The PDK used here is IHP SG13G2 with a modified .lib file: the timing, capacitance and power values were changed, while the .lef, .gds and wire RC files are unchanged. All results below are for the modified .lib, and differ from what the original PDK gives.

`src/rtl/sigma_delta_mash_param.sv`:
```
// Run-time selectable MASH 1-1-1 sigma-delta modulator (order 1..STAGES) with LFSR dither on stage 1.
// Latency: sd_out/carry_mon register on the same edge as the accumulators; kin_ready low only during FLUSH.
module sigma_delta_mash_param #(
  parameter int          BITWIDTH  = 40,
  parameter int          STAGES    = 3,
  parameter logic [15:0] LFSR_SEED = 16'hACE1
) (
  input  logic                   clk,
  input  logic                   reset_n,
  input  logic                   enable,
  input  logic [1:0]             order_sel,
  input  logic                   dither_en,
  input  logic [BITWIDTH-1:0]    kin,
  input  logic                   kin_valid,
  output logic                   kin_ready,
  output logic signed [STAGES:0] sd_out,
  output logic [STAGES-1:0]      carry_mon
);

  typedef enum logic [1:0] {IDLE, RUN, FLUSH} state_t;

  state_t              state, state_nxt;
  logic [1:0]          ord_act, ord_req;
  logic [BITWIDTH-1:0] k_act, acc1, acc2, acc3;
  logic [15:0]         lfsr;
  logic                c2_z1, c3_z1, c3_z2;
  logic                step, clear;
  logic                dith, en2, en3, c1, c2, c3;
  logic [BITWIDTH:0]   s1, s2, s3;
  logic signed [3:0]   y;
  logic [2:0]          c_vec;

  always_comb begin
    ord_req = order_sel;
    if (order_sel == 2'd0)
      ord_req = 2'd1;
    else if (int'(order_sel) > STAGES)
      ord_req = 2'(STAGES);
  end

  always_comb begin
    state_nxt = state;
    step      = 1'b0;
    clear     = 1'b0;
    kin_ready = 1'b1;
    case (state)
      IDLE: if (enable) state_nxt = RUN;
      RUN: begin
        if (!enable)
          state_nxt = IDLE;
        else if (ord_req != ord_act) begin
          // Clearing on entry keeps the accumulators at zero for the whole FLUSH cycle
          state_nxt = FLUSH;
          clear     = 1'b1;
        end else
          step = 1'b1;
      end
      FLUSH: begin
        kin_ready = 1'b0;
        clear     = 1'b1;
        state_nxt = enable ? RUN : IDLE;
      end
      default: state_nxt = IDLE;
    endcase
  end

  always_comb begin
    dith  = lfsr[0] & dither_en;
    en2   = ord_act >= 2'd2;
    en3   = ord_act == 2'd3;
    s1    = {1'b0, acc1} + {1'b0, k_act} + {{BITWIDTH{1'b0}}, dith};
    s2    = {1'b0, acc2} + {1'b0, s1[BITWIDTH-1:0]};
    s3    = {1'b0, acc3} + {1'b0, s2[BITWIDTH-1:0]};
    c1    = s1[BITWIDTH];
    c2    = en2 & s2[BITWIDTH];
    c3    = en3 & s3[BITWIDTH];
    c_vec = {c3, c2, c1};
  end

  // Stage 2 adds its first difference, stage 3 its second difference
  always_comb begin
    y = 4'sd0;
    y = y + $signed({3'b000, c1});
    y = y + $signed({3'b000, c2}) - $signed({3'b000, c2_z1});
    y = y + $signed({3'b000, c3}) - $signed({2'b00, c3_z1, 1'b0}) + $signed({3'b000, c3_z2});
  end

  always_ff @(posedge clk or negedge reset_n) begin
    if (!reset_n)
      state <= IDLE;
    else
      state <= state_nxt;
  end

  always_ff @(posedge clk or negedge reset_n) begin
    if (!reset_n) begin
      acc1      <= '0;
      acc2      <= '0;
      acc3      <= '0;
      c2_z1     <= 1'b0;
      c3_z1     <= 1'b0;
      c3_z2     <= 1'b0;
      k_act     <= '0;
      sd_out    <= '0;
      carry_mon <= '0;
      lfsr      <= LFSR_SEED;
      ord_act   <= 2'd1;
    end else begin
      sd_out <= '0;
      if (step) begin
        acc1      <= s1[BITWIDTH-1:0];
        acc2      <= en2 ? s2[BITWIDTH-1:0] : '0;
        acc3      <= en3 ? s3[BITWIDTH-1:0] : '0;
        c2_z1     <= c2;
        c3_z1     <= c3;
        c3_z2     <= c3_z1;
        lfsr      <= {lfsr[14:0], lfsr[15] ^ lfsr[13] ^ lfsr[12] ^ lfsr[10]};
        sd_out    <= y[STAGES:0];
        carry_mon <= c_vec[STAGES-1:0];
      end else if (clear) begin
        acc1      <= '0;
        acc2      <= '0;
        acc3      <= '0;
        c2_z1     <= 1'b0;
        c3_z1     <= 1'b0;
        c3_z2     <= 1'b0;
        carry_mon <= '0;
      end
      if (state == FLUSH)
        ord_act <= ord_req;
      if (kin_valid && kin_ready)
        k_act <= kin;
    end
  end

endmodule
```
`config.mk`:
```
export PLATFORM = ihp-sg13g2
export DESIGN_NAME = sigma_delta_mash_param
export DESIGN_NICKNAME = d
export VERILOG_FILES = /design/src/rtl/sigma_delta_mash_param.sv
export SDC_FILE = /design/constraint.sdc
export NUM_CORES = 1
export LEC_CHECK = 0
export ABC_AREA = 1
export BUFFER_PORTS_ARGS = -buffer_cell sg13g2_buf_2
export CAP_MARGIN = 20
export CORE_UTILIZATION = 57
export CTS_CLUSTER_DIAMETER = 100
export CTS_CLUSTER_SIZE = 7
export DETAILED_ROUTE_END_ITERATION = 7
export GPL_TIMING_DRIVEN = 0
export LIB_FILES = /design/modified/sg13g2_stdcell_typ_1p20V_25C.lib
export PLACE_DENSITY_LB_ADDON = 0.08
export SYNTH_ARGS = -nofsm -noshare
export SYNTH_HDL_FRONTEND = slang
export SYNTH_SLANG_ARGS = --single-unit
```
`constraint.sdc`:
```
create_clock -name clk -period 3.9 [get_ports clk]
set_clock_uncertainty 0.2 [all_clocks]
set_input_delay 0.195 -clock clk [delete_from_list [all_inputs] [get_ports clk]]
set_output_delay 0.195 -clock clk [all_outputs]
set_load 0.005 [all_outputs]
```
`ihp-sg13g2_excerpts/config.mk`:
```
# Excerpt of ihp-sg13g2/config.mk
# The design's config.mk overrides what is set with ?=.
export DONT_USE_CELLS += \
sg13g2_lgcp_1 \
sg13g2_sighold \
sg13g2_slgcp_1 \
sg13g2_dfrbp_2
export IO_PLACER_V ?= Metal2
export IO_PLACER_H ?= Metal3
export CORE_MARGIN ?= 17.5
export PLACE_DENSITY ?= 0.65
export MIN_ROUTING_LAYER    ?= Metal2
export MAX_ROUTING_LAYER    ?= Metal5
```
`ihp-sg13g2_excerpts/tech.lef`:
```
# Excerpt of ihp-sg13g2/lef/sg13g2_tech.lef
LAYER Metal1
  TYPE ROUTING ;
  DIRECTION HORIZONTAL ;
  PITCH 0.42 ;
  WIDTH 0.16 ;
END Metal1
LAYER Metal2
  TYPE ROUTING ;
  DIRECTION VERTICAL ;
  PITCH 0.48 ;
  WIDTH 0.20 ;
END Metal2
LAYER Metal3
  TYPE ROUTING ;
  DIRECTION HORIZONTAL ;
  PITCH 0.42 ;
  WIDTH 0.20 ;
END Metal3
LAYER Metal4
  TYPE ROUTING ;
  DIRECTION VERTICAL ;
  PITCH 0.48 ;
  WIDTH 0.20 ;
END Metal4
LAYER Metal5
  TYPE ROUTING ;
  DIRECTION HORIZONTAL ;
  PITCH 0.42 ;
  WIDTH 0.20 ;
END Metal5
# Excerpt of ihp-sg13g2/lef/sg13g2_stdcell.lef
SITE CoreSite
  CLASS CORE ;
  SIZE 0.48 BY 3.78 ;
END CoreSite
```
`ihp-sg13g2_excerpts/setRC.tcl`:
```
# Excerpt of ihp-sg13g2/setRC.tcl
# kohm/um and pF/um, for estimates until the routed wires are extracted.
set_layer_rc -layer Metal2 -resistance 2.53519E-03 -capacitance 1.69121E-04
set_layer_rc -layer Metal3 -resistance 1.54329E-03 -capacitance 1.82832E-04
set_layer_rc -layer Metal4 -resistance 6.31424E-04 -capacitance 1.66454E-04
set_layer_rc -layer Metal5 -resistance 6.84051E-04 -capacitance 8.57431E-05
set_wire_rc -signal -resistance 2.07259E-03 -capacitance 1.73072E-04
set_wire_rc -clock -resistance 2.48603E-03 -capacitance 1.44812E-04
```
`ihp-sg13g2_excerpts/modified/cells.lib`:
```
/* modified .lib (not the original values) */
/* Excerpt of the modified library that the flow read. Cells: for some kinds of gate, the type with
   the most total area after synthesis of run 1. It also covers part of the worst setup path after
   synthesis of run 1. Delay tables are given for some arcs of that path, cut to the rows and
   columns near its slews and loads. Further tables are examples, with their first few index points
   only. Everything else is left out. */
/* /design/modified/sg13g2_stdcell_typ_1p20V_25C.lib (modified) */
library (sg13g2_stdcell_typ_1p20V_25C) {
  delay_model : table_lookup;
  capacitive_load_unit (1,pf);
  leakage_power_unit : "1pW";
  time_unit : "1ns";
  voltage_unit : "1V";
  nom_voltage : 1.2;
  power_lut_template (POWER_7x7ds1) {
    variable_1 : input_transition_time;
    variable_2 : total_output_net_capacitance;
  }
  lu_table_template (TIMING_DELAY_7x7ds1) {
    variable_1 : input_net_transition;
    variable_2 : total_output_net_capacitance;
  }
  power_lut_template (passive_POWER_7x1ds1) {
    variable_1 : input_transition_time;
  }
  cell (sg13g2_a21oi_1) {
    area : 9.072;
    cell_leakage_power : 135.083;
    pin (Y) {
      direction : "output";
      function : "!((A1*A2)+B1)";
      timing () {
        related_pin : "A1";
        timing_sense : negative_unate;
        timing_type : combinational;
        cell_rise (TIMING_DELAY_7x7ds1) {
          index_1 ("0.0186, 0.0966");
          index_2 ("0.001, 0.0234");
          values ( \
            "0.045972, 0.175129", \
            "0.0711948, 0.206939" \
          );
        }
      }
    }
    pin (A1) {
      direction : "input";
      capacitance : 0.0046113;
      rise_capacitance : 0.00456846;
      fall_capacitance : 0.00465414;
    }
    pin (A2) {
      direction : "input";
      capacitance : 0.00466572;
      rise_capacitance : 0.0047366;
      fall_capacitance : 0.00459483;
    }
    pin (B1) {
      direction : "input";
      capacitance : 0.00440378;
      rise_capacitance : 0.00451166;
      fall_capacitance : 0.00429592;
    }
  }
  cell (sg13g2_and2_1) {
    area : 9.072;
    cell_leakage_power : 265.587;
    pin (X) {
      direction : "output";
      function : "(A*B)";
      timing () {
        related_pin : "A";
        timing_sense : positive_unate;
        timing_type : combinational;
        cell_rise (TIMING_DELAY_7x7ds1) {
          index_1 ("0.0186, 0.0966");
          index_2 ("0.001, 0.0234, 0.039");
          values ( \
            "0.0430934, 0.0878033, 0.11621", \
            "0.0640167, 0.109359, 0.137717" \
          );
        }
      }
    }
    pin (A) {
      direction : "input";
      capacitance : 0.00302565;
      rise_capacitance : 0.0030278;
      fall_capacitance : 0.00302348;
    }
    pin (B) {
      direction : "input";
      capacitance : 0.00301798;
      rise_capacitance : 0.0030815;
      fall_capacitance : 0.00295446;
    }
  }
  cell (sg13g2_buf_1) {
    area : 7.2576;
    cell_leakage_power : 210.705;
    pin (X) {
      direction : "output";
      function : "A";
    }
    pin (A) {
      direction : "input";
      capacitance : 0.00248973;
      rise_capacitance : 0.002522;
      fall_capacitance : 0.00245746;
    }
  }
  cell (sg13g2_buf_4) {
    area : 14.5152;
    pin (X) {
      direction : "output";
      function : "A";
      timing () {
        related_pin : "A";
        timing_sense : positive_unate;
        timing_type : combinational;
        cell_fall (TIMING_DELAY_7x7ds1) {
          index_1 ("0.0186, 0.0966");
          index_2 ("0.001, 0.0936");
          values ( \
            "0.0686891, 0.139311", \
            "0.10983, 0.181561" \
          );
        }
      }
    }
    pin (A) {
      direction : "input";
      capacitance : 0.00407237;
      rise_capacitance : 0.00424512;
      fall_capacitance : 0.00389962;
    }
  }
  cell (sg13g2_dfrbpq_1) {
    area : 48.9888;
    cell_leakage_power : 740.248;
    pin (Q) {
      direction : "output";
      function : "IQ";
      timing () {
        related_pin : "CLK";
        timing_sense : non_unate;
        timing_type : rising_edge;
        cell_rise (TIMING_DELAY_7x7ds1) {
          index_1 ("0.0186, 0.0966");
          index_2 ("0.001, 0.0234");
          values ( \
            "0.121923, 0.172814", \
            "0.151229, 0.202568" \
          );
        }
      }
    }
    pin (CLK) {
      direction : "input";
      capacitance : 0.00371137;
      rise_capacitance : 0.00397893;
      fall_capacitance : 0.00339922;
      internal_power () {
        rise_power (passive_POWER_7x1ds1) {
          index_1 ("0.0186, 0.0966");
          values ( \
            "0.00662808, 0.0063963" \
          );
        }
      }
    }
    pin (D) {
      direction : "input";
      capacitance : 0.00190229;
      rise_capacitance : 0.00188877;
      fall_capacitance : 0.00191582;
    }
    pin (RESET_B) {
      direction : "input";
      capacitance : 0.00681612;
      rise_capacitance : 0.00682943;
      fall_capacitance : 0.00680503;
    }
    ff (IQ,IQN) {
      clear : "RESET_B'";
      clocked_on : "CLK";
      next_state : "D";
    }
  }
  cell (sg13g2_inv_1) {
    area : 5.4432;
    cell_leakage_power : 112.776;
    pin (Y) {
      direction : "output";
      function : "!(A)";
      timing () {
        related_pin : "A";
        timing_sense : negative_unate;
        timing_type : combinational;
        cell_rise (TIMING_DELAY_7x7ds1) {
          index_1 ("0.0186, 0.0966, 0.174");
          index_2 ("0.001, 0.0234, 0.039");
          values ( \
            "0.0199478, 0.08235, 0.124293", \
            "0.0386384, 0.123558, 0.167172", \
            "0.0479755, 0.156199, 0.2049" \
          );
        }
      }
    }
    pin (A) {
      direction : "input";
      capacitance : 0.00312552;
      rise_capacitance : 0.00318193;
      fall_capacitance : 0.00306912;
    }
  }
  cell (sg13g2_mux2_1) {
    area : 18.144;
    cell_leakage_power : 470.507;
    pin (X) {
      direction : "output";
      function : "(!S*A0)+(S*A1)";
      timing () {
        related_pin : "A0";
        timing_sense : positive_unate;
        timing_type : combinational;
        cell_rise (TIMING_DELAY_7x7ds1) {
          index_1 ("0.0186, 0.0966");
          index_2 ("0.001, 0.0234, 0.039");
          values ( \
            "0.0660981, 0.125182, 0.16232", \
            "0.0958103, 0.155173, 0.192392" \
          );
        }
      }
    }
    pin (A0) {
      direction : "input";
      capacitance : 0.00294738;
      rise_capacitance : 0.00299239;
      fall_capacitance : 0.00290236;
    }
    pin (A1) {
      direction : "input";
      capacitance : 0.00305769;
      rise_capacitance : 0.00310251;
      fall_capacitance : 0.00301286;
    }
    pin (S) {
      direction : "input";
      capacitance : 0.00535333;
      rise_capacitance : 0.00540239;
      fall_capacitance : 0.00530427;
    }
  }
  cell (sg13g2_nand2_1) {
    area : 7.2576;
    cell_leakage_power : 166.553;
    pin (Y) {
      direction : "output";
      function : "!(A*B)";
      timing () {
        related_pin : "A";
        timing_sense : negative_unate;
        timing_type : combinational;
        cell_rise (TIMING_DELAY_7x7ds1) {
          index_1 ("0.0186, 0.0966");
          index_2 ("0.001, 0.0234");
          values ( \
            "0.0174929, 0.0668824", \
            "0.0336533, 0.099725" \
          );
        }
      }
      internal_power () {
        related_pin : "B";
        rise_power (POWER_7x7ds1) {
          index_1 ("0.0186, 0.0966, 0.174");
          index_2 ("0.001, 0.0234, 0.039");
          values ( \
            "0.00189897, 0.0020426, 0.00201857", \
            "0.00175046, 0.00191008, 0.00191514", \
            "0.00186371, 0.00185004, 0.00188617" \
          );
        }
      }
    }
    pin (A) {
      direction : "input";
      capacitance : 0.00392486;
      rise_capacitance : 0.00398159;
      fall_capacitance : 0.00386814;
    }
    pin (B) {
      direction : "input";
      capacitance : 0.00405024;
      rise_capacitance : 0.0042106;
      fall_capacitance : 0.00388987;
    }
  }
  cell (sg13g2_nand2_2) {
    area : 10.8864;
    pin (Y) {
      direction : "output";
      function : "!(A*B)";
      timing () {
        related_pin : "A";
        timing_sense : negative_unate;
        timing_type : combinational;
        cell_rise (TIMING_DELAY_7x7ds1) {
          index_1 ("0.0186, 0.0966, 0.174");
          index_2 ("0.001, 0.0468");
          values ( \
            "0.0157425, 0.0667537", \
            "0.0300084, 0.099601", \
            "0.0369013, 0.125482" \
          );
        }
      }
    }
    pin (A) {
      direction : "input";
      capacitance : 0.0076046;
      rise_capacitance : 0.00773054;
      fall_capacitance : 0.00747868;
    }
    pin (B) {
      direction : "input";
      capacitance : 0.00776986;
      rise_capacitance : 0.00809514;
      fall_capacitance : 0.00744457;
    }
  }
  cell (sg13g2_nor2_1) {
    area : 7.2576;
    cell_leakage_power : 125.214;
    pin (Y) {
      direction : "output";
      function : "!(A+B)";
    }
    pin (A) {
      direction : "input";
      capacitance : 0.00431777;
      rise_capacitance : 0.0042773;
      fall_capacitance : 0.00435824;
    }
    pin (B) {
      direction : "input";
      capacitance : 0.00414507;
      rise_capacitance : 0.00424973;
      fall_capacitance : 0.00404038;
    }
  }
  cell (sg13g2_nor2b_2) {
    area : 12.7008;
    pin (Y) {
      direction : "output";
      function : "!(A+!B_N)";
      timing () {
        related_pin : "B_N";
        timing_sense : positive_unate;
        timing_type : combinational;
        cell_rise (TIMING_DELAY_7x7ds1) {
          index_1 ("0.0186, 0.0966");
          index_2 ("0.001, 0.0468");
          values ( \
            "0.0604891, 0.164766", \
            "0.0897697, 0.194138" \
          );
        }
      }
    }
    pin (A) {
      direction : "input";
      capacitance : 0.00805374;
      rise_capacitance : 0.00827573;
      fall_capacitance : 0.00783177;
    }
    pin (B_N) {
      direction : "input";
      capacitance : 0.00380627;
      rise_capacitance : 0.00386953;
      fall_capacitance : 0.00374301;
    }
  }
  cell (sg13g2_o21ai_1) {
    area : 9.072;
    cell_leakage_power : 193.759;
    pin (Y) {
      direction : "output";
      function : "!((A1+A2)*B1)";
      timing () {
        related_pin : "A1";
        timing_sense : negative_unate;
        timing_type : combinational;
        cell_rise (TIMING_DELAY_7x7ds1) {
          index_1 ("0.0186, 0.0966");
          index_2 ("0.001, 0.0234");
          values ( \
            "0.0688467, 0.230336", \
            "0.0982087, 0.263713" \
          );
        }
      }
      internal_power () {
        related_pin : "B1";
        rise_power (POWER_7x7ds1) {
          index_1 ("0.0186, 0.0966");
          index_2 ("0.001, 0.0234");
          values ( \
            "0.00146722, 0.00191215", \
            "0.00133435, 0.00170767" \
          );
        }
      }
    }
    pin (A1) {
      direction : "input";
      capacitance : 0.00492246;
      rise_capacitance : 0.0050577;
      fall_capacitance : 0.00478722;
    }
    pin (A2) {
      direction : "input";
      capacitance : 0.00487728;
      rise_capacitance : 0.00515021;
      fall_capacitance : 0.00460434;
    }
    pin (B1) {
      direction : "input";
      capacitance : 0.00468606;
      rise_capacitance : 0.00481745;
      fall_capacitance : 0.00455467;
    }
  }
  cell (sg13g2_or2_1) {
    area : 9.072;
    cell_leakage_power : 173.491;
    pin (X) {
      direction : "output";
      function : "(A+B)";
      timing () {
        related_pin : "A";
        timing_sense : positive_unate;
        timing_type : combinational;
        cell_rise (TIMING_DELAY_7x7ds1) {
          index_1 ("0.0186, 0.0966, 0.174");
          index_2 ("0.001, 0.0234");
          values ( \
            "0.0496027, 0.10766", \
            "0.0823068, 0.140825", \
            "0.103397, 0.16268" \
          );
        }
      }
    }
    pin (A) {
      direction : "input";
      capacitance : 0.00251812;
      rise_capacitance : 0.00250849;
      fall_capacitance : 0.00252775;
    }
    pin (B) {
      direction : "input";
      capacitance : 0.00234306;
      rise_capacitance : 0.00239594;
      fall_capacitance : 0.00229018;
    }
  }
  cell (sg13g2_xnor2_1) {
    area : 14.5152;
    cell_leakage_power : 405.115;
    pin (Y) {
      direction : "output";
      function : "!(A^B)";
      timing () {
        related_pin : "A";
        timing_sense : non_unate;
        timing_type : combinational;
        cell_rise (TIMING_DELAY_7x7ds1) {
          index_1 ("0.0186, 0.0966");
          index_2 ("0.001, 0.0234, 0.039");
          values ( \
            "0.0467806, 0.160317, 0.237658", \
            "0.0704665, 0.187981, 0.265636" \
          );
        }
      }
    }
    pin (A) {
      direction : "input";
      capacitance : 0.00646506;
      rise_capacitance : 0.00650323;
      fall_capacitance : 0.00642689;
    }
    pin (B) {
      direction : "input";
      capacitance : 0.00585156;
      rise_capacitance : 0.00587605;
      fall_capacitance : 0.00582706;
    }
  }
}
```
(results with the modified .lib)
# --- The excerpt's cells in the synthesized netlist of run 1 ---
synth_cell_usage:
  columns: ["cell", "count", "total_area_um2"]
  rows:
  - ["dfrbpq_1", 188, 9209.9]
  - ["nand2_1", 447, 3244.1]
  - ["o21ai_1", 145, 1315.4]
  - ["nor2_1", 176, 1277.3]
  - ["inv_1", 229, 1246.5]
  - ["nand2_2", 89, 968.9]
  - ["a21oi_1", 69, 626.0]
  - ["and2_1", 67, 607.8]
  - ["mux2_1", 31, 562.5]
  - ["xnor2_1", 25, 362.9]
  - ["buf_1", 42, 304.8]
  - ["buf_4", 5, 72.6]
  - ["nor2b_2", 3, 38.1]
  - ["or2_1", 4, 36.3]
  - ["types not in the excerpt (18)", 343, 3411.0]
  - ["all cells", 1863, 23284.1]

# --- Cell delays on the worst setup path before layout of run 1 ---
# No wires, ideal clock.
synth_launch:
  path_type: "input to register"
  port_arrival_ns: 0.1950
synth_arcs:
  columns: ["cell", "arc", "edge_in_out", "input_transition_ns", "fanout", "output_load_pF", "arc_delay_ns"]
  rows:
  - ["nor2b_2", "B_N->Y", "rise->rise", 0.0000, 2, 0.0148, 0.0849]
  - ["nand2_2", "B->Y", "rise->fall", 0.0633, 2, 0.0114, 0.0550]
  - ["nand2_2", "A->Y", "fall->rise", 0.0401, 2, 0.0117, 0.0328]
  - ["nand2_2", "A->Y", "rise->fall", 0.0315, 2, 0.0114, 0.0422]
  - ["nand2_2", "A->Y", "fall->rise", 0.0444, 2, 0.0117, 0.0338]
  - ["nand2_2", "A->Y", "rise->fall", 0.0344, 4, 0.0191, 0.0565]
  - ["nand2_2", "A->Y", "fall->rise", 0.0537, 2, 0.0080, 0.0312]
  - ["nand3_1", "A->Y", "rise->fall", 0.0298, 1, 0.0039, 0.0504]
  - ["buf_4", "A->X", "fall->fall", 0.0466, 6, 0.0305, 0.1061]
  - ["nand2_2", "A->Y", "fall->rise", 0.0425, 3, 0.0119, 0.0336]
  - ["nand3_1", "A->Y", "rise->fall", 0.0295, 2, 0.0114, 0.0856]
  - ["nand2_2", "A->Y", "fall->rise", 0.0903, 3, 0.0196, 0.0565]
  - ["(+38 left out)", null, null, null, null, null, null]
  - ["nand2_2", "A->Y", "rise->fall", 0.0306, 2, 0.0078, 0.0358]
  - ["nand2_1", "A->Y", "fall->rise", 0.0291, 1, 0.0077, 0.0352]
  - ["nand2_2", "A->Y", "rise->fall", 0.0339, 3, 0.0169, 0.0526]
  - ["nand2_2", "A->Y", "fall->rise", 0.0493, 2, 0.0117, 0.0350]
  - ["nand2_2", "A->Y", "rise->fall", 0.0313, 2, 0.0114, 0.0421]
  - ["nand2_2", "A->Y", "fall->rise", 0.0367, 2, 0.0080, 0.0274]
  - ["nand3_1", "A->Y", "rise->fall", 0.0237, 1, 0.0093, 0.0740]
  - ["buf_8", "A->X", "fall->fall", 0.0786, 5, 0.0196, 0.1081]
  - ["nand3_1", "B->Y", "fall->rise", 0.0275, 4, 0.0159, 0.0586]
  - ["nand3_1", "A->Y", "rise->fall", 0.0650, 2, 0.0078, 0.0792]
  - ["nand2b_1", "B->Y", "fall->rise", 0.0727, 1, 0.0039, 0.0416]
  - ["nor2b_2", "B_N->Y", "rise->rise", 0.0316, 1, 0.0019, 0.0674]
synth_capture:
  arrival_time_ns: 3.6648
  required_ns: 3.6087
  path_slack_ns: -0.0561

(results with the modified .lib)
==> qor.yml, run 1 <==
yosysTopAreaCellShare: 0.396
drive_above_1_share: 0.163
yosysWarnings: 1
cp.arrival_ps: 4680
wl_um: 52200
fin_tns_setup_ps: -6630
status: "finished, violations left"
htree_levels: 5
dr.pass1.iters: 5
crit_path_start_kind: "register"
cts_made_buffers: 49
critPathKind: "reg -> reg"
cpPeakStageDelay_ps: 150
cp.required_ps: 4040
fin_cells: 2287
slew_violations: 0
setup_viol: 21
fin_util: 0.708
cts.sinks: 188
tightest_slew_ps: 468
syn_area_um2: 23300
gp_congestion: 0.449
ant_nets: 0
core_area_um2: 40400
crit_top_cell: "nand2_2"
grt_pass1_wl_um: 83800
clk-insertion-delay-late_ps: 440
slew-limit-headroom: 0.813
netlist_instances: 1863
whs_endpoint: "k_act[11]"
initial_core_util: 0.577
via_per_inst: 5.80
violations: "max-fanout violations, negative setup slack"
hold-worst-slack_ps: 10.5
synthFlopType: "dfrbpq_1"
holdCritStartpoint: "kin_valid"
wire_per_inst_um: 22.8
numPortBuffers: 54
r2r-start: "acc1[0]"
grtUsageTotal: 0.126
antenna_found_initial: 0
diodes: 0
final-hold-violation-count: 0
crit_path_top_delay_cell: "dfrbpq_2"
ys_ff_latch: 188
reg2reg_setup_slack_ps: -630
die_h_um: 237
worstSetupEndpointType: "register"
first_iter_violations: 727
fmax_mhz: 221
r2r-end: "sd_out[1]"
grt_max_degree: 17
die_area_um2: 56200
max_cap_viol_count: 0
layout_setup_ws_ps: -632
cp_max_fo: 4
clk_pin_slew_ps: 30
pin_count: 55
dp.cells: 1982
layout_common_cells: "nand2_1, buf_1, inv_1"
r2r_cells: 67
grt_overflow: 0
synth_cell_types: 32
grt_pass1_vias: 13400
place_hpwl_um: 36500
clk_path_buf_depth: 3
drc: 0
drv_fanout: 1
ys_seq_area_frac: 0.396
rsz0062_at_grt: "true"
yosysTopAreaCell: "dfrbpq_1"
taps: 0
synth_nets: 1910
hp-class: "in -> reg"
cts-root-buf: "buf_8"
avgSynthCellArea_um2: 12.5
nets: 2332
rows: 53
hold_depth: 5
finalCritPeriodShare: 1.16
min_period_ps: 4530
final_common_cell: "nand2_1"
vias: 13300
synth_area_leaders: "dfrbpq_1, nand2_1, nand3_1"
die_w_um: 237
syn_to_final_growth_pct: 22.7
cts_tree: "built"
-- layout make-up --
class	count	area (µm²)
inverter	236	1300
buffer	50	461
clock buffer	53	1560
fill	1978	11800
sequential	188	9220
multi-input combinational	1386	12700
timing repair buffer	374	3340
-- sequential cells by signal (all words and copies together) (netlist names) --
name / flops
k_act: 40
carry_mon: 3
acc3: 40
c3_z2: 1
ord_act: 2
acc2: 40
acc1: 40
lfsr: 16
sd_out: 4
state: 2
-- worst max-delay path: cells and delay by family (launching register included) --
family        cells  cell delay [ps]
simple gates     62             3600
buf+inv           5              500
flops             1              150
-- Yosys cell counts (2+ instances only) --
| master | instances |
|---|---|
| nand2_1 | 447 |
| inv_1 | 229 |
| nand3_1 | 194 |
| dfrbpq_1 | 188 |
| nor2_1 | 176 |
| o21ai_1 | 145 |
| nand2_2 | 89 |
| a21oi_1 | 69 |
| and2_1 | 67 |
| nand2b_1 | 52 |
| buf_1 | 42 |
| mux2_1 | 31 |
| xnor2_1 | 25 |
| nor2b_1 | 20 |
| nand3b_1 | 18 |
| xor2_1 | 18 |
| inv_2 | 7 |
| buf_4 | 5 |
| nand4_1 | 5 |
| a21oi_2 | 4 |
| buf_8 | 4 |
| nor2_2 | 4 |
| or2_1 | 4 |
| a21o_1 | 3 |
| and2_2 | 3 |
| nand2b_2 | 3 |
| nor2b_2 | 3 |
| a22oi_1 | 2 |
| buf_2 | 2 |
| nor3_1 | 2 |
-- metrics by stage --
| step | cell area, µm² | worst slack, ps |
|---|---|---|
| final | 28600 | -632 |
| after global routing | 28600 | -948 |
| after CTS | 28600 | -391 |
| after detailed placement | 24300 | -704 |
| after global placement | 23800 | -611 |
| after floorplan | 23300 | -27.2 |
-- metal layers --
| metal | vias to the layer above | wire length, µm | global-route usage |
|---|---|---|---|
| Metal5 | - | 12 | 0 |
| Metal4 | 4 | 2830 | 0.0108 |
| Metal3 | 408 | 22900 | 0.202 |
| Metal2 | 5995 | 26500 | 0.303 |
| Metal1 | 6855 | - | - |
-- worst max-delay path by stage --
| stage | startpoint | end |
|---|---|---|
| CTS | acc1[0] | sd_out[2] |
| global placement | dither_en | sd_out[2] |
| global route | k_act[0] | sd_out[1] |
| floorplan | dither_en | sd_out[2] |
| finish | acc1[0] | sd_out[1] |
| detailed placement | dither_en | sd_out[1] |
-- cells by family after synthesis --
family          after synthesis  share of synthesized area
xor+xnor                     43                     0.0268
flops                       188                      0.396
simple gates               1087                      0.387
buf+inv                     289                     0.0768
compound gates              224                     0.0891
mux                          32                     0.0250
-- timing repair --
action / in CTS / in global routing
cloned: 0 / 0
endpoints found under the hold margin: 45 / 0
setup buffers: 268 / 74
resized for setup: 51 / 83
hold buffers: 45 / 0
pin swaps: 59 / 74
endpoints found under the setup margin: 16 / 29
Power of run 1 is left out: the tool's default activity adds up to more than one toggle a clock period on the data nets, which glitch-free logic cannot reach.
==> run 2: changes to the inputs <==
--- a/config.mk
+++ b/config.mk
@@ -8,7 +8,7 @@
 export ABC_AREA = 1
 export BUFFER_PORTS_ARGS = -buffer_cell sg13g2_buf_2
 export CAP_MARGIN = 20
-export CORE_UTILIZATION = 57
+export CORE_UTILIZATION = 25
 export CTS_CLUSTER_DIAMETER = 100
 export CTS_CLUSTER_SIZE = 7
 export DETAILED_ROUTE_END_ITERATION = 7
==> constraint.sdc (replaced) <==
create_clock -name clk -period 4.59 [get_ports clk]
set_clock_uncertainty 0.2 [all_clocks]
set_input_delay 0.2295 -clock clk [delete_from_list [all_inputs] [get_ports clk]]
set_output_delay 0.2295 -clock clk [all_outputs]
set_load 0.005 [all_outputs]
(results with the modified .lib)
==> run 2 against run 1 <==
The flow finishes with violations (max-fanout violations); die area rose by 110%; wire length up 10%; non-clock buffer count is 101 lower; critical path depth down 7; clock-buffer cell count did not move; setup slack better by 730 ps; via count fell by 7.9%; final cell count down 4.4%.
==> qor.yml, run 2 (synthesis gave the netlist of run 1 again) <==
status: "finished, violations left"
violations: "max-fanout violations"
rsz0062_at_grt: "true"
cts_made_buffers: 49
reg2reg_setup_slack_ps: 100
wl_um: 57600
ir_worst_vdd_v: 0.00879
pwr-share-seq: 0.203
die_h_um: 340
p_sw_frac: 0.468
fmax_mhz: 223
p_comb_frac: 0.557
wire_per_inst_um: 26.3
cpPeakStageDelay_ps: 140
r2r-start: "acc1[0]"
drc: 0
tightest_slew_ps: 513
pin_count: 55
cts-root-buf: "buf_16"
critPathKind: "reg -> reg"
first_iter_violations: 443
die_w_um: 340
setup_viol: 0
core_area_um2: 92200
holdCritStartpoint: "lfsr[14]"
die_area_um2: 116000
drv_fanout: 1
initial_core_util: 0.253
rows: 80
startpoint: "acc1[0]"
place_hpwl_um: 44400
wl_metal3_um: 28000
switchingPower_uw: 4700
finalCritPeriodShare: 0.979
clkPwrFrac: 0.240
final_common_cell: "nand2_1"
nets: 2231
crit_family: "simple AND/OR/NAND/NOR gates"
p_int_uw: 5320
grt_overflow: 0
grtUsageTotal: 0.0654
vias: 12200
cp.required_ps: 4670
via_per_inst: 5.59
gp_congestion: 0.442
dp_slack_ps: -157
diodes: 0
hp-class: "reg -> reg"
grt_pass1_wl_um: 85100
grt_pass1_vias: 12400
cts.sinks: 188
dr.pass1.iters: 4
layout_common_cells: "nand2_1, inv_1, buf_1"
p_per_area_nw_per_um2: 356
layout_setup_ws_ps: 97.0
fin_util: 0.306
clk-insertion-delay-late_ps: 370
taps: 0
slew-limit-headroom: 0.795
drive_above_1_share: 0.126
cp.arrival_ps: 4570
cp.buffers_inverters: 21
htree_levels: 5
grt_max_degree: 17
clk_pin_slew_ps: 30
crit_top_cell: "nand2_2"
cts_tree: "built"
p_leak_uw: 4.67
slew_violations: 0
metal4_length_um: 654
min_period_ps: 4490
worstSetupEndpointType: "register"
cp_max_fo: 5
numPortBuffers: 54
max_cap_viol_count: 0
antenna_found_initial: 0
syn_to_final_growth_pct: 21.1
ant_nets: 0
crit_path_start_kind: "register"
clk_path_buf_depth: 3
crit_path_top_delay_cell: "dfrbpq_2"
wl_metal2_um: 28900
final-hold-violation-count: 0
## run 2: cell type report
type                       instances  area, µm²
clock buffer                      53       2280
fill                            6326      64000
sequential                       188       9210
buffer                            52        484
multi-input combinational       1386      12400
inverter                         236       1300
timing repair buffer             271       2480
## run 2: worst paths after layout
path	to	depth (start not counted)
worst max register to register	acc1[32]	60
max in group asynchronous	acc1[23]	5
worst min register to register	lfsr[15]	1
min in group asynchronous	k_act[26]	3
worst max-delay path	acc1[32]	60
worst min-delay path	lfsr[15]	1
## run 2: metrics by stage
stage          setup TNS [ps]  std cells  total power [µW]  instance area, µm²  hold WS [ps]
6_report                    0       2186             10000               28200          22.8
5_1_grt                 -1530       2186             10900               28200          31.3
4_1_cts                     0       2083              9750               27300          23.4
3_5_place_dp             -497       1984              7250               24300          16.8
3_3_place_gp             -449       1917              7180               23800          17.5
2_1_floorplan               0       1863              6210               23300          7.40
## run 2: power by group through the flow
| stage | sequential, µW | clock (µW) | combinational, µW |
|---|---|---|---|
| after CTS | 2040 | 2440 | 5270 |
| after global routing | 2080 | 2520 | 6270 |
| after global placement | 2060 | 0 | 5120 |
| after floorplan | 1990 | 0 | 4220 |
| final | 2040 | 2410 | 5580 |
| after detailed placement | 2050 | 0 | 5200 |
## run 2: layer usage
layer,vias to the layer above,GRT usage,part of all wire
Metal5,-,0,0
Metal2,5427,0.144,0.50
Metal4,0,0.000730,0.011
Metal1,6685,-,-
Metal3,99,0.118,0.49
## run 2: timing repair
action / 4_1_cts / 5_1_grt
gates cloned: 0 / 0
setup buffers: 2 / 104
hold buffers: 44 / 0
endpoints found under the setup margin: 2 / 10
pin swaps: 1 / 44
resized for setup: 0 / 44
hold endpoints to repair: 45 / 0
No activity file was read; power rests on OpenSTA's default activity.
==> run 3: changes to the inputs <==
--- a/config.mk
+++ b/config.mk
@@ -6,12 +6,12 @@
 export NUM_CORES = 1
 export LEC_CHECK = 0
 export ABC_AREA = 1
-export BUFFER_PORTS_ARGS = -buffer_cell sg13g2_buf_2
 export CAP_MARGIN = 20
 export CORE_UTILIZATION = 25
 export CTS_CLUSTER_DIAMETER = 100
 export CTS_CLUSTER_SIZE = 7
 export DETAILED_ROUTE_END_ITERATION = 7
+export DONT_BUFFER_PORTS = 1
 export GPL_TIMING_DRIVEN = 0
 export LIB_FILES = /design/modified/sg13g2_stdcell_typ_1p20V_25C.lib
 export PLACE_DENSITY_LB_ADDON = 0.08
(results with the modified .lib)
==> run 3 against run 2 <==
The run ends with negative hold slack, max-fanout violations unresolved; sequential share of layout area up 1.0 points; critical endpoint is now acc1[33]; clock-buffer cell count is the same; non-clock buffer count fell by 115; final area shrank 3.1%; critical path type unchanged; via count down 3.1%; register-to-register slack worse by 80 ps; critical path depth unchanged.
==> qor.yml, run 3 (synthesis gave the netlist of run 1 again) <==
dpl_cell_area_um2: 23500
final-hold-violation-count: 170
clk_path_buf_depth: 3
grt_pass1_vias: 12200
setup_viol: 0
startpoint: "acc1[0]"
drv_fanout: 1
max_cap_viol_count: 0
cp_max_fo: 5
cts_tree: "built"
metal4_length_um: 494
cts.sinks: 188
wl_um: 55600
multi_input_area_um2: 12500
syn_to_final_growth_pct: 17.3
dr.pass1.iters: 6
via_per_inst: 5.71
wl_metal2_um: 28500
cp.required_ps: 4640
vias: 11800
worstSetupEndpoint: "acc1[33]"
clk_pin_slew_ps: 30
fillers: 6325
finalCritPeriodShare: 0.996
worstSetupEndpointType: "register"
grt_pass1_wl_um: 83200
min_period_ps: 4570
critPathKind: "reg -> reg"
crit_top_cell: "buf_1"
pin_count: 55
crit_path_start_kind: "register"
slew_violations: 0
die_area_um2: 116000
antenna_found_initial: 1
cts_made_buffers: 49
ant_nets: 0
wl_metal3_um: 26600
register_area_um2: 9210
dp.cells: 1895
die_h_um: 340
fmax_mhz: 219
crit_family: "simple AND/OR/NAND/NOR gates"
cp.arrival_ps: 4620
taps: 0
final_common_cell: "nand2_1"
grt_overflow: 0
r2r-end: "acc1[33]"
fin_tns_setup_ps: 0
gp_congestion: 0.442
cp.depth: 60
layout_setup_ws_ps: 19.8
first_iter_violations: 443
layout_common_cells: "nand2_1, inv_1, nand3_1"
place_hpwl_um: 41200
final_area_um2: 27300
status: "finished, violations left"
die_w_um: 340
drive_above_1_share: 0.111
clk-insertion-delay-late_ps: 360
initial_core_util: 0.253
cpPeakStageDelay_ps: 140
cp.buffers_inverters: 22
r2r_cells: 60
slew-limit-headroom: 0.792
hp-class: "in -> async"
fin_cells: 2071
drc: 0
diodes: 0
nets: 2116
cts-root-buf: "buf_16"
rows: 80
grtUsageTotal: 0.0634
rsz0062_at_grt: "true"
reg2reg_setup_slack_ps: 20
crit_path_top_delay_cell: "dfrbpq_2"
core_area_um2: 92200
numPortBuffers: 0
htree_levels: 5
tightest_slew_ps: 521
wire_per_inst_um: 26.9
r2r-start: "acc1[0]"
violations: "negative hold slack, max-fanout violations"
dp_slack_ps: -127
hold-worst-slack_ps: -156
grt_max_degree: 181
-- run 3: layout make-up --
cell class	count	area share
sequential	188	0.337
timing repair buffer	155	0.0575
inverter	236	0.0475
clock buffer	53	0.0835
buffer	53	0.0183
multi-input combinational	1386	0.456
-- run 3: layer usage --
metal | share of wire | up-vias | GRT usage
Metal5 | 0.00013 | - | 0
Metal4 | 0.0089 | 2 | 0
Metal2 | 0.51 | 5293 | 0.141
Metal3 | 0.48 | 89 | 0.115
Metal1 | - | 6448 | -
-- run 3: worst min-delay path by stage --
stage | start | to | slack (ps) | depth (start not counted)
floorplan | lfsr[4] | lfsr[5] | 7 | 1
CTS | order_sel[1] | lfsr[5] | 10 | 6
detailed placement | lfsr[7] | lfsr[8] | 10 | 1
finish | reset_n | k_act[16] | -160 | 0
global placement | lfsr[4] | lfsr[5] | 20 | 1
global route | order_sel[1] | lfsr[5] | 30 | 6
-- run 3: through the flow --
stage | util | hold slack (ps)
finish | 0.296 | -156
global route | 0.296 | 29.3
CTS | 0.289 | 11.1
detailed placement | 0.255 | 14.6
global placement | 0.253 | 16.7
floorplan | - | 7.40
-- run 3: what timing repair did --
action	CTS	global route
hold buffers	47	0
pin swaps	5	39
setup buffers	7	68
hold endpoints to repair	55	0
setup endpoints to repair	4	10
resized for setup	1	48
Power of run 3 is left out for the same reason.
